**config.mk**
```make
export PLATFORM = ihp-sg13g2
export DESIGN_NAME = audio_dac_tx
export DESIGN_NICKNAME = d
export VERILOG_FILES = /design/src/rtl/audio_dac_tx.sv
export SDC_FILE = /design/constraint.sdc
export NUM_CORES = 1
export LEC_CHECK = 0
export BUFFER_PORTS_ARGS = -buffer_cell sg13g2_buf_4
export CAP_MARGIN = 20
export CORE_MARGIN = 35
export CORE_UTILIZATION = 55
export DETAILED_ROUTE_END_ITERATION = 16
export MAX_ROUTING_LAYER = Metal4
export PLACE_DENSITY = 0.88
export SLEW_MARGIN = 20
export SYNTH_ARGS = -nofsm -noshare
export SYNTH_HDL_FRONTEND = slang
export SYNTH_SLANG_ARGS = --single-unit
```
**constraint.sdc**
```tcl
create_clock -name clk_clk -period 2.33 [get_ports clk_clk]
set_input_delay 0.3495 -clock clk_clk [delete_from_list [all_inputs] [get_ports clk_clk]]
set_output_delay 0.3495 -clock clk_clk [all_outputs]
set_load 0.05 [all_outputs]
```
**src/rtl/audio_dac_tx.sv**
```systemverilog
// rtl/audio_dac_tx.sv - I2S stereo DAC transmitter fed by a stereo-pair FIFO.
// Optional macro AUDIO_DAC_TX_UNDERRUN_CNT_EN adds a saturating underrun_count output.
module audio_dac_tx #(
  parameter int DATA_WIDTH = 16,
  parameter int FIFO_DEPTH = 4
) (
  input  logic                  clk_clk,
  input  logic                  reset_reset_n,
  input  logic [DATA_WIDTH-1:0] sample_left,
  input  logic [DATA_WIDTH-1:0] sample_right,
  input  logic                  sample_valid,
  output logic                  sample_ready,
  input  logic                  audio_external_BCLK,
  input  logic                  audio_external_DACLRCK,
  output logic                  audio_external_DACDAT,
`ifdef AUDIO_DAC_TX_UNDERRUN_CNT_EN
  output logic [15:0]           underrun_count,
`endif
  output logic                  underrun
);

  localparam int AW = $clog2(FIFO_DEPTH);
  localparam int PW = AW + 1;
  localparam int CW = $clog2(DATA_WIDTH + 1);

  typedef enum logic [1:0] {ST_SYNC, ST_LEFT, ST_RIGHT} state_t;

  logic [1:0] bclk_sync_q;
  logic [1:0] lrck_sync_q;
  logic       bclk_dly_q;
  logic       lrck_dly_q;
  logic       bclk_fall;
  logic       lrck_fall;
  logic       lrck_rise;

  always_ff @(posedge clk_clk) begin
    if (!reset_reset_n) begin
      bclk_sync_q <= '0;
      lrck_sync_q <= '0;
      bclk_dly_q  <= 1'b0;
      lrck_dly_q  <= 1'b0;
    end else begin
      bclk_sync_q <= {bclk_sync_q[0], audio_external_BCLK};
      lrck_sync_q <= {lrck_sync_q[0], audio_external_DACLRCK};
      bclk_dly_q  <= bclk_sync_q[1];
      lrck_dly_q  <= lrck_sync_q[1];
    end
  end

  assign bclk_fall = bclk_dly_q & ~bclk_sync_q[1];
  assign lrck_fall = lrck_dly_q & ~lrck_sync_q[1];
  assign lrck_rise = ~lrck_dly_q & lrck_sync_q[1];

  // Entries are packed {left, right}; extra pointer bit separates full from empty.
  logic [2*DATA_WIDTH-1:0] mem_q [FIFO_DEPTH];
  logic [PW-1:0]           wr_ptr_q;
  logic [PW-1:0]           rd_ptr_q;
  logic                    fifo_full;
  logic                    fifo_empty;
  logic                    push;
  logic                    pop;
  logic [2*DATA_WIDTH-1:0] rd_data;

  assign fifo_empty   = (wr_ptr_q == rd_ptr_q);
  assign fifo_full    = (wr_ptr_q[PW-1] != rd_ptr_q[PW-1]) &&
                        (wr_ptr_q[AW-1:0] == rd_ptr_q[AW-1:0]);
  assign sample_ready = ~fifo_full;
  assign push         = sample_valid & ~fifo_full;
  assign pop          = lrck_fall & ~fifo_empty;
  assign rd_data      = mem_q[rd_ptr_q[AW-1:0]];

  always_ff @(posedge clk_clk) begin
    if (push) begin
      mem_q[wr_ptr_q[AW-1:0]] <= {sample_left, sample_right};
    end
  end

  always_ff @(posedge clk_clk) begin
    if (!reset_reset_n) begin
      wr_ptr_q <= '0;
      rd_ptr_q <= '0;
    end else begin
      if (push) wr_ptr_q <= wr_ptr_q + PW'(1);
      if (pop)  rd_ptr_q <= rd_ptr_q + PW'(1);
    end
  end

  state_t                state_q;
  logic [DATA_WIDTH-1:0] shift_q;
  logic [DATA_WIDTH-1:0] hold_q;
  logic [CW-1:0]         cnt_q;
  logic                  dacdat_q;
  logic                  underrun_q;
`ifdef AUDIO_DAC_TX_UNDERRUN_CNT_EN
  logic [15:0]           ucount_q;
`endif

  // LRCK edges take priority over a coincident BCLK strobe, which delays the MSB by one BCLK.
  always_ff @(posedge clk_clk) begin
    if (!reset_reset_n) begin
      state_q    <= ST_SYNC;
      shift_q    <= '0;
      hold_q     <= '0;
      cnt_q      <= '0;
      dacdat_q   <= 1'b0;
      underrun_q <= 1'b0;
`ifdef AUDIO_DAC_TX_UNDERRUN_CNT_EN
      ucount_q   <= '0;
`endif
    end else begin
      underrun_q <= 1'b0;
      if (lrck_fall) begin
        state_q <= ST_LEFT;
        cnt_q   <= CW'(DATA_WIDTH);
        if (fifo_empty) begin
          shift_q    <= '0;
          hold_q     <= '0;
          underrun_q <= 1'b1;
`ifdef AUDIO_DAC_TX_UNDERRUN_CNT_EN
          if (ucount_q != 16'hFFFF) ucount_q <= ucount_q + 16'd1;
`endif
        end else begin
          shift_q <= rd_data[2*DATA_WIDTH-1:DATA_WIDTH];
          hold_q  <= rd_data[DATA_WIDTH-1:0];
        end
      end else if (lrck_rise && state_q != ST_SYNC) begin
        state_q <= ST_RIGHT;
        shift_q <= hold_q;
        cnt_q   <= CW'(DATA_WIDTH);
      end else if (bclk_fall) begin
        if (cnt_q != '0) begin
          dacdat_q <= shift_q[DATA_WIDTH-1];
          shift_q  <= {shift_q[DATA_WIDTH-2:0], 1'b0};
          cnt_q    <= cnt_q - CW'(1);
        end else begin
          dacdat_q <= 1'b0;
        end
      end
    end
  end

  assign audio_external_DACDAT = dacdat_q;
  assign underrun              = underrun_q;
`ifdef AUDIO_DAC_TX_UNDERRUN_CNT_EN
  assign underrun_count        = ucount_q;
`endif

endmodule
```
======== After elaboration in Yosys (flattened, before gate mapping) ========
Memories as Yosys holds them, arrays and structs flattened. A register that Yosys moved wholly into a read port is not among the register bits.
Cells that the tools add are included.
storage, ports and cells
  RAM bits ................................ 128
  memories ................................ 1
  register bits after elaboration ......... 53
cells by class
  equality and inequality tests ........... 3
  mux-type cells .......................... 18
  add/subtract/negate cells ............... 3
  bitwise gates (word level) .............. 13
  reductions and logical operators ........ 13
memories
  name   depth  width  read ports  clocked after memory_dff  wr ports  line  text
  mem_q  4      32     1           1                         1         55    logic [2*DATA_WIDTH-1:0] mem_q [FIFO_DEPTH];
operator list
  operator                                                             number
  16-bit 2-to-1 mux                                                    6
  5-bit 2-to-1 mux                                                     4
  1-bit inverter                                                       8
  3-bit by 1-bit adder with 3-bit output (second input constant)       2
  1-bit 2-to-1 mux                                                     6
  2-bit AND reduction                                                  3
  3-bit nonzero test                                                   2
  1-bit bitwise AND                                                    5
  5-bit nonzero test                                                   1
  5-bit by 1-bit subtractor with 5-bit output (second input constant)  1
  2-bit 2-to-1 mux                                                     2
  2-bit nonzero test                                                   2
  3-bit equality test                                                  1
  3-bit AND reduction                                                  1
  3-bit OR reduction                                                   1
  2-bit equality test                                                  1
  1-bit logical AND                                                    2
  2-bit OR reduction                                                   1
  1-bit != test                                                        1

======== Longest topological paths before layout ========
Gate-level depths: netlist of run 1.
  word-level depth ........................ 6
  mapped depth ............................ 8
  gate-level depth less buffers ........... 5

======== Worst setup path after synthesis of run 1 ========
Ideal clock, no wire load.
  path kind ............................... register to register
  start point ............................. reg rd_ptr_q[2]
  end point ............................... mem mem_q[3][10] (netlist name)
  setup slack ............................. 1171 ps
  cell stages (with the launch flop) ...... 8
  arrival ................................. 1037 ps
  period minus slack after synthesis ...... 1159 ps
  cells stage by stage .................... dfrbpq_1 -> xnor2_1 -> nand3b_1 -> buf_4 -> and4_1 -> buf_4 -> buf_8 -> mux2_1
between the ends
  word-level cells in the longest chain between the ends .. 6
RTL lines
  element                                 line  text
  start, declared                         57    logic [PW-1:0] rd_ptr_q;
  start signal, assigned                  84    if (pop) rd_ptr_q <= rd_ptr_q + PW'(1);
  1-bit != test                           65    assign fifo_full = (wr_ptr_q[PW-1] != rd_ptr_q[PW-1]) &&
  1-bit logical AND                       65
  1-bit inverter                          --
  via sample_ready                        12    output logic sample_ready,
  1-bit bitwise AND                       68    assign push = sample_valid & ~fifo_full;
  1-bit 2-to-1 mux                        73    if (push) begin
  1-bit 2-to-1 mux (implied by the code)  74    mem_q[wr_ptr_q[AW-1:0]] <= {sample_left, sample_right};
  end, declared                           55
The timed path passes the listed nets, and every way through them passes these cells.

======== Worst setup path after layout of run 1 ========
  start point ............................. reg wr_ptr_q[1]
  end point ............................... mem mem_q[2][19] (netlist name)
between the ends
  word-level cells in the longest chain between the ends .. 6
RTL lines
  element                                 line  text
  start, declared                         56    logic [PW-1:0] wr_ptr_q;
  start signal, assigned                  83    if (push) wr_ptr_q <= wr_ptr_q + PW'(1);
  2-bit equality test                     66    (wr_ptr_q[AW-1:0] == rd_ptr_q[AW-1:0]);
  1-bit logical AND                       65
  1-bit inverter                          68
  1-bit bitwise AND                       68
  1-bit 2-to-1 mux                        73
  1-bit 2-to-1 mux (implied by the code)  74
Several ways; a longest one is shown, not always the timed one.

==> results.md, run 1 <==
- The clock network fraction of total power is 0.337.
- The total of buffers placed on input and output ports is 39.
- The max-fanout violation count came to 1.
- In the final layout, the share of cells above drive strength 1 is 0.112.
- The flip-flop and latch count after synthesis is 183.
- The overall track demand over capacity in global routing is 0.0847.
- Entering global routing, the biggest net connects 17 pins.
- From bottom edge to top edge, the die measures 235 um.
- For the final database, setup skew stands at 0.0109 ns.
- The commonest cells after synthesis are dfrbpq_1, mux2_1, o21ai_1.
- The required time of the critical path is 2.58 ns.
- Setup repair after global routing left no endpoint under its margin.
- The analysis attributes to cell leakage a power of 645 nW.
- The average detailed-routed wire length per instance is 29.0 um.
- Of the total synthesized cell area, the portion taken by AND, OR, NAND and NOR gates is 0.0491.
- The post-placement cell count is 809.
- The buffer cell driving the clock tree root is buf_8.
- The slowest stage of the critical path is the nand4_1 cell.
- The most used flip-flop cell after synthesis is dfrbpq_1.
- The number of hold-slack violations in the final timing report was 0.
- The category of the critical setup timing path is flop to flop.
- The count of vias placed by the detailed router is 5074.
- The number of clock sinks is 183.
- The TritonCTS clock tree is built.
- The register clock-pin slew on the reported worst setup and hold paths is 0.03 ns.
- The placeable core area is 26200 sq um.
- The biggest cell delay along the critical path is 0.63 ns.
- For this run, the number of standard cells in the final layout without fillers is 867.
- The multi-input combinational cells in the finished layout cover a total of 5330 sq um.
- The effective utilization at floorplan is 0.573.
- The worst setup path is captured at a flop.
- The total overflow left after global routing is 0.
- For the finished layout, the period the worst path requires is 1.79 ns.
- The congestion estimate from routability-driven global placement came to 0.608.
- The final critical-path share of the clock period is 0.770.
- The number of inserted diodes is 0.
- After routing, the total negative slack on setup checks comes to 0 ns.
- The launching element type of the critical path is a flop.
- Of all nets on the critical path, the largest fanout is 8.
- The internal power is 0.00754 W.
- Among all cell types in the netlist, the one instantiated most often is dfrbpq_1.
- In this run the horizontal extent of the chip is 235 um.
- The switching power as a share of total power is 0.162.
- Once the clock tree was built, the resizer swapped 0 gates to a different size.
- For this run, the number of Yosys warnings is 1.
- The net count of the finished layout is 897.
- The relative contribution of combinational cells to total power is 0.075.
- The xor/xnor cell area share of the yosys netlist is 0.00870.
- The detailed-route wire length is 25100 um.
- In this run, distinct cell masters in the synthesized netlist total 30.
- The largest family of logic cells by synthesized area is multiplexers.
- The final-layout fill cell count is 1080.
- The number of buffers and inverters on the critical path is 1.
- The portion of the post-synthesis area used by sequential elements is 0.597.
- The via count of the first global-routing pass came to 5578.
- The checks that failed: max-fanout violations.
- After synthesis, the mean cell area works out to 26.1 sq um.
- The number of setup violations in the final report is 0.
- The area growth from synthesis to layout is 20.9%.
- After layout, the design draws a total of 0.00899 W.
- The first global-routing pass estimated 39200 um of wire.
- The synthesized design spends more area on one cell type than any other, namely dfrbpq_1.
- The number of buffers inserted by hold repair at cts is 0.
- In this run the worst hold path is classified as primary input to flop.
- The tool flagged a number of max-cap violations equal to 0.
- The placed instances occupy a cell area of 16600 sq um.
- The H-tree generated during clock tree synthesis spans 5 levels.
- The max-slew violation count was 0.
- The die area is 55300 sq um.
- The run finished, with violations left.
- In the synthesized netlist, the number of instances is 576.
- The number of placement rows is 42.
- The critical path goes through xnor2_1, nand3b_1, nand4_1, buf_1, mux2_1.
- Clock latency on the worst-skew pair, taken at its later pin, is 0.38 ns.
- In this run the cell area of the synthesized design comes to 15000 sq um.
- The number of design rule violations left after detail routing is 0.
- The compound-gate portion of the synthesized area is 0.0612.
- The highest attainable clock frequency is 557 MHz.
- For this block, the initial DRC count from the detailed router was 260.
- Using the TritonRoute via totals, the vias-per-cell ratio works out to 5.85.
- The sequential cells in the finished layout cover a total of 8960 sq um.
- The worst-margin pin slew is 0.718 ns.
- The top-level port count is 40.
- By area the synthesized netlist is led by dfrbpq_1, mux2_1, mux4_1.
- The number of setup buffers added after CTS is 0.
- The area of all placed cells without fillers is 18200 sq um.
- The share of total power dissipated in sequential elements is 0.588.
- The number of antenna violations at the first check in global routing is 0.
- The first-pass iteration count of the detailed router is 4.
- The post-detailed-route count of antenna-violating nets is 0.
- The switching power is 0.00146 W.
- Detailed placement finished with a half-perimeter wire length of 18500 um.
- The clock passes through at most 3 buffers.
- In this run the power density over the cells is 495 nW/um^2.
- The number of buffers created by CTS is 49.
- The share of the synthesized area in the top cell type is 0.597.
- The arrival time at the worst endpoint is 2.04 ns.
- The worst vdd rail ir drop is 6.35 mV.
- The headroom to the max-slew limit is 0.714.
- After synthesis, the share of cell area in mux cells is 0.236.
- The final design utilization is 0.693.
- On the critical path the largest part of the delay comes from simple AND/OR/NAND/NOR gates.
- The number of tap instances is 0.
==> path summary, 6_finish.rpt <==
check                         startpoint  cells after the start              to  slack, ns
setup / recovery             wr_ptr_q[1]                      5    mem_q[2][19]       0.54
hold / removal    audio_external_DACLRCK                      2  lrck_sync_q[0]       0.13
setup reg to reg             wr_ptr_q[1]                      5    mem_q[2][19]       0.54
hold reg to reg           bclk_sync_q[0]                      1  bclk_sync_q[1]       0.27
==> metrics by stage <==
step                      setup slack (ns)  hold slack [ns]
after floorplan                       1.17            0.249
after global placement               0.623            0.260
after detailed placement             0.591            0.266
after CTS                            0.527            0.119
after global routing                 0.430            0.106
final                                0.535            0.133
==> cell type report <==
class,instances,area share
multi-input combinational,348,0.294
clock buffer,49,0.0828
clock inverter,9,0.00270
sequential,183,0.494
tie,183,0.0731
inverter,3,0.000899
timing repair buffer,92,0.0531
==> sequential cells by signal (all words and copies together) (netlist names), named ones only <==
signal                 count
lrck_sync_q                2
rd_ptr_q                   3
wr_ptr_q                   3
hold_q                    16
bclk_sync_q                2
state_q                    2
bclk_dly_q                 1
cnt_q                      5
audio_external_DACDAT      1
mem_q                    128
shift_q                   16
underrun                   1
lrck_dly_q                 1
==> worst register-to-register path, stage by stage, from the launching register on <==
cell	delay, ns
dfrbpq_1	0.23
xnor2_1	0.14
nand3b_1	0.14
nand4_1	0.63
buf_1	0.33
mux2_1	0.19
==> cell usage in the layout (no fill, tap or decap), types with 12 or more instances in the layout <==
cell / Yosys / layout
buf_16: 6 / 16
buf_8: 5 / 33
buf_4: 10 / 40
mux2_1: 125 / 125
nor2_1: 18 / 18
inv_1: 3 / 12
o21ai_1: 34 / 34
nand2_1: 23 / 23
mux4_1: 32 / 32
a21oi_1: 30 / 30
tiehi: 1 / 183
buf_1: 12 / 49
and2_1: 19 / 19
dfrbpq_1: 183 / 183
a21o_1: 17 / 17
==> logic make-up after synthesis <==
kind of cell	Yosys count
mux	160
simple gates	87
buf+inv	44
compound gates	92
other cells	1
xor+xnor	9
flops	183
==> metal layers <==
layer | global-route usage | vias to the layer above | wire length [um] | part of all wire
Metal5 | - | - | 0 | 0
Metal4 | 0 | 0 | 485 | 0.019
Metal3 | 0.0961 | 81 | 10600 | 0.42
Metal2 | 0.155 | 2322 | 14000 | 0.56
Metal1 | - | 2671 | - | -
==> power by group through the flow <==
stage	sequential [W]	clock [W]	combinational, W
floorplan	0.00522	0	0.000558
global placement	0.00529	0	0.000635
detailed placement	0.00532	0	0.000660
CTS	0.00529	0.00305	0.000673
global route	0.00533	0.00319	0.000735
finish	0.00529	0.00303	0.000677
Note: power is estimated with default switching activity, not from simulation.
==> run 2: changes to the inputs <==
clock period = 1.8 ns   (was 2.33 ns; I/O delays follow)
==> results.md, run 2 (same netlist as run 1, synthesis figures left out) <==
- Dividing the final minimum period by the clock period gives 0.880.
- The overall power after layout is 0.0116 W.
- The max-fanout violation count came to 1.
- The number of buffers created by CTS is 49.
- The detailed-route wire length is 25400 um.
- The effective utilization at floorplan is 0.573.
- Setup repair after global routing left no endpoint under its margin.
- The worst-path cell with the longest stage delay is nand3b_1.
- The maximum number of pins on one net before global-route repair is 17.
- For the pin with the worst max-slew slack, the measured transition is 0.430 ns.
- The switching power is 0.00184 W.
- 0 antenna diodes ended up in the layout.
- The vertical extent of the die is 235 um.
- The internal power is 0.00976 W.
- At the worst endpoint, the arrival time is 1.84 ns.
- The worst setup path is launched from a flop.
- The highest metal layer carrying signal wires in the routed design is Metal4.
- In the layout the commonest cells are dfrbpq_1, tiehi, mux2_1, buf_4, buf_1.
- Based on the critical path, the design can be clocked at up to 631 MHz.
- The signal on the critical path passes through xnor2_1, nand3b_1, nand3_1, or2_1, buf_1, mux2_1.
- The via count normalized by instance count is 5.84.
- The die covers 55300 sq um.
- The worst vdd rail ir drop is 4.79 mV.
- The number of tap instances is 0.
- Buffers placed on the I/O ports in this run total 39.
- In this run the worst hold path is classified as primary input to flop.
- The wire length on Metal2 is 14000 um.
- The average detailed-routed wire length per instance is 29.4 um.
- The clock skew is 0.0196 ns.
- The H-tree generated during clock tree synthesis spans 5 levels.
- 40 I/O pins were placed.
- The biggest cell delay along the critical path is 0.27 ns.
- The congestion estimate from routability-driven global placement came to 0.610.
- The fraction of layout instances using a drive strength above 1 is 0.120.
- The detail route stage leaves a number of antenna-violating nets equal to 0.
- The share of total power dissipated in sequential elements is 0.589.
- The final reports fail on max-fanout violations.
- For this run, design rule violations remaining after detail routing come to 0.
- The minimum hold slack is 0.0594 ns.
- The number of clock sinks is 183.
- The share of total power dissipated in combinational logic is 0.075.
- The routed length on Metal3 is 10800 um.
- The total length of routed Metal4 wires is 606 um.
- The routed layout has 5046 vias.
- The number of hold-slack violations in the final timing report is 0.
- The share of total power dissipated in the clock network is 0.336.
- The number of antenna violations at the first check in global routing is 0.
- Buffers inserted to repair hold after CTS numbered 0.
- The flow ran to the end, but the final reports show violations.
- In the global route stage, overall resource usage came out at 0.0855.
- The kind of cell with the highest combined delay along the critical path is simple AND/OR/NAND/NOR gates.
- Across the run, the number of max-cap violations was 0.
- In this run the worst path has a maximum fanout of 8.
- The worst setup path is of the flop to flop kind.
- After clock tree synthesis, the repair step resized 0 gates.
- The leakage power is 645 nW.
- The TritonCTS clock tree is built.
- For this run, the post-layout net count is 894.
- The half-perimeter wire length after detailed placement is 18900 um.
- In this run the core area contains 42 standard-cell rows.
- The via count of the first global-routing pass is 5480.
- The power per standard cell area is 637 nW/um^2.
- At the worst endpoint, the required time is 2.05 ns.
- Setup violations remaining at the end of the flow were counted as 0.
- The iteration-0 DRC count of the detailed router is 249.
- After layout, the minimum clock period comes to 1.58 ns.
- The clock passes through at most 3 buffers.
- The max-slew violation count is 0.
- The sort of element at the end of the critical path is a flop.
- The number of buffers and inverters on the critical path is 1.
- The growth of design area from synthesis to finish is 21.2%.
- Measured on the finished design, the core utilization comes to 0.694.
- The switching power as a share of total power is 0.159.
- The buffer cell driving the clock tree root is buf_8.
- The flip-flop count of the largest register, all copies and words added is 128.
- The accumulated negative setup slack is 0 ns.
- For this run, the detailed router's first-pass iteration total came to 4.
- The placeable core area is 26200 sq um.
- The total congestion overflow is 0.
- The headroom to the max-slew limit is 0.828.
- Clock latency on the worst-skew pair, taken at its later pin, is 0.38 ns.
- The width of the chip is 235 um.
- The wire length of the first global-routing pass is 39500 um.
- The number of setup buffers added after CTS is 0.
- Clock-pin slew was measured on the worst setup and hold paths at 0.03 ns.
run 2: cell types whose count changed in the layout (fill, tap and decap cells not counted), sizes merged:
cell  previous run  this run
buf            141       138
run 2: power groups by stage:
stage	combinational (W)	sequential (W)	clock [W]
final	0.000867	0.00683	0.00390
after global routing	0.000933	0.00690	0.00412
after CTS	0.000862	0.00685	0.00394
after detailed placement	0.000852	0.00689	0
after global placement	0.000815	0.00684	0
after floorplan	0.000722	0.00675	0
run 2: layout make-up:
type	instances	area, sq um
clock buffers	49	1500
clock inverters	9	49.0
fillers	1083	8010
inverters	3	16.3
multi-input cells	348	5330
flip-flops and latches	183	8960
tie cells	183	1330
repair buffers	89	1000
run 2: per-stage QoR:
| stage | setup slack, ns | instances | cell area [sq um] |
|---|---|---|---|
| final | 0.215 | 864 | 18200 |
| after floorplan | 0.641 | 758 | 16300 |
| after global routing | 0.0368 | 864 | 18200 |
| after global placement | 0.324 | 806 | 16600 |
| after CTS | 0.225 | 864 | 18200 |
| after detailed placement | 0.241 | 806 | 16600 |
run 2: routing by layer:
metal | vias to the layer above | track usage
Metal3 | 103 | 0.0962
Metal4 | 0 | 0.000470
Metal2 | 2284 | 0.157
Metal5 | - | -
Metal1 | 2659 | -
run 2: path summary, 6_finish.rpt:
check | endpoint | startpoint | depth (start not counted) | slack, ns
max | mem_q[0][26] | wr_ptr_q[1] | 6 | 0.22
min | lrck_sync_q[0] | audio_external_DACLRCK | 2 | 0.06
max reg2reg | mem_q[0][26] | wr_ptr_q[1] | 6 | 0.22
min reg2reg | lrck_sync_q[1] | lrck_sync_q[0] | 1 | 0.26
run 2: worst reg2reg max path, stage by stage, from the launching register on:
cell      delay (ns)
dfrbpq_1        0.24
xnor2_1         0.15
nand3b_1        0.27
nand3_1         0.12
or2_1           0.26
buf_1           0.22
mux2_1          0.19
==> run 3: changes to the inputs <==
CORE_ASPECT_RATIO = 1.25   (was not set)
==> results.md, run 3 (same netlist as run 1, synthesis figures left out) <==
- The run finished, with violations left.
- The checks that failed: max-fanout violations.
- The detailed-route wire length is 26600 um.
- The number of tap instances is 0.
- TritonCTS built the clock tree.
- The via count of the first global-routing pass is 5634.
- The total congestion overflow is 0.
- Across the routed clock network, the largest skew measured is 0.00718 ns.
- The time the final worst path needs with I/O delays and setup is 1.62 ns.
- Across all layers, the routed design uses 5200 vias.
- The worst setup path is captured at a flop.
- After detailed routing, the number of vias per cell comes to 6.02.
- The post-detailed-route count of antenna-violating nets is 0.
- The worst-case hold path end point is lrck_sync_q[0].
- The launching element type of the critical path is a flop.
- The number of nets in the layout is 894.
- The buffer cell driving the clock tree root is buf_8.
- The number of buffers created by CTS is 49.
- The minimum hold slack is 0.0581 ns.
- Along the worst path, the maximum fanout reaches 8.
- The clock reaches the later pin of the worst-skew pair after 0.37 ns.
- The iteration-0 DRC count of the detailed router is 322.
- The number of buffers inserted by hold repair at cts is 0.
- The fraction of layout instances using a drive strength above 1 is 0.124.
- The vertical extent of the die is 255 um.
- The first-pass iteration count of the detailed router is 4.
- The arrival time at the worst endpoint is 1.87 ns.
- The Metal2 global-route usage is 0.176.
- For this run, global-route usage on Metal3 was measured as 0.0885.
- The final-layout fill cell count is 1099.
- After floorplanning, the core was sized to cover 26700 sq um.
- Routability-driven placement finished with a final weighted congestion of 0.597.
- The highest attainable clock frequency is 618 MHz.
- The first global-routing pass estimated 41400 um of wire.
- The effective utilization at floorplan is 0.562.
- The headroom to the max-slew limit is 0.833.
- The register clock-pin slew on the reported worst setup and hold paths is 0.03 ns.
- Power comes to 0.0117 W.
- The slowest stage of the critical path is the buf_1 cell.
- The number of gates resized after CTS was 0.
- In the layout the commonest cells are dfrbpq_1, tiehi, mux2_1, buf_8, buf_4.
- After detailed routing, the average wire length per cell comes to 30.7 um.
- The global routing stage identified its most utilized layer as Metal2.
- Entering global routing, the biggest net connects 17 pins.
- The floorplan step set the die width to 218 um.
- The half-perimeter wire length after detailed placement is 19000 um.
- The repair_antennas step left the layout with diodes totalling 0.
- The number of setup buffers added after CTS is 0.
- The capture instance of the worst register-to-register path is mem_q[2][21].
- Clock tree synthesis found a total of 183 sinks.
- The largest single stage delay on the critical path is 0.28 ns.
- The worst hold path belongs to the class primary input to flop.
- VDD sags by at most 7.49 mV.
- The required time of the critical path is 2.05 ns.
- The max-slew violation count is 0.
- During placement, the flow inserted port buffers numbering 39.
- The startpoint of the worst setup timing path is rd_ptr_q[0].
- In this run the static leakage power is 679 nW.
- The worst hold path passes through 2 cells.
- The number of setup violations in the final report is 0.
- The minimum setup slack among reg-to-reg paths is 0.18 ns.
- The max-fanout violation count was 1.
- The maximum root-to-sink buffer count is 3.
- The number of antenna violations at the first check in global routing is 0.
- The worst register-to-register path has a depth of 6.
- For this run, global-route usage on Metal4 was measured as 0.00170.
- In this run the critical register-to-register path is launched from rd_ptr_q[0].
- The count of max-cap constraint violations is 0.
- The number of H-tree branching levels is 5.
- The number of hold-slack violations in the final timing report was 0.
- The start point of the worst min-delay path is audio_external_DACLRCK.
- After detailed routing, the number of remaining DRC violations is 0.
- The register with the most flip-flops in the layout has 128 of them.
- The die area is 55500 sq um.
- For the pin with the worst max-slew slack, the measured transition is 0.419 ns.
- Setup repair after global routing left no endpoint under its margin.
- After routing, the total negative slack on setup checks comes to 0 ns.
- The number of placement rows is 48.
- Power spread over the standard cell area amounts to 639 nW/um^2.
- The category of the critical setup timing path is flop to flop.
- Pin placement for this block handled 40 I/O pins.
- In the global route stage, overall resource usage came out at 0.0889.
- The final critical-path share of the clock period is 0.900.
- The growth of design area from synthesis to finish is 21.4%.
- The critical path goes through xnor2_1, nand3b_1, nand4_1, buf_2, buf_1, mux2_1.
## run 3: per-stage QoR
| step | setup WS, ns | utilization | instances | cell area (sq um) |
|---|---|---|---|---|
| after floorplan | 0.641 | - | 758 | 16300 |
| after detailed placement | 0.253 | 0.624 | 806 | 16700 |
| after global placement | 0.328 | 0.624 | 806 | 16700 |
| after global routing | 0.0692 | 0.682 | 864 | 18200 |
| final | 0.181 | 0.682 | 864 | 18200 |
| after CTS | 0.219 | 0.682 | 864 | 18200 |
## run 3: final cells by class
| class | count | area [sq um] | area share |
|---|---|---|---|
| clock buffers | 49 | 1500 | 0.0825 |
| clock inverters | 9 | 49.0 | 0.00269 |
| inverters | 3 | 16.3 | 0.000895 |
| multi-input cells | 348 | 5330 | 0.292 |
| flip-flops and latches | 183 | 8960 | 0.492 |
| tie cells | 183 | 1330 | 0.0728 |
| repair buffers | 89 | 1040 | 0.0571 |
## run 3: worst max-delay path by stage
stage,to,slack (ns)
floorplan,mem_q[3][10],0.64
global placement,mem_q[2][25],0.33
detailed placement,mem_q[2][21],0.25
CTS,mem_q[2][25],0.22
global route,mem_q[2][28],0.07
finish,mem_q[2][21],0.18
## run 3: report_power, final
| group | switching (W) | internal (W) |
|---|---|---|
| logic | 0.000320 | 0.000569 |
| clock network | 0.00128 | 0.00265 |
| registers | 0.000291 | 0.00654 |
| total | 0.00189 | 0.00976 |
## run 3: routing by layer
layer	part of all wire	wire (um)
Metal4	0.039	1020
Metal5	0	0
Metal3	0.38	10000
Metal2	0.58	15500
## run 3: worst max-delay path: cells and delay by family, from the launching register on
| kind | cells | cell delay, ns |
|---|---|---|
| buf+inv | 2 | 0.49 |
| mux | 1 | 0.22 |
| simple gates | 2 | 0.41 |
| xor+xnor | 1 | 0.14 |
| flops | 1 | 0.23 |
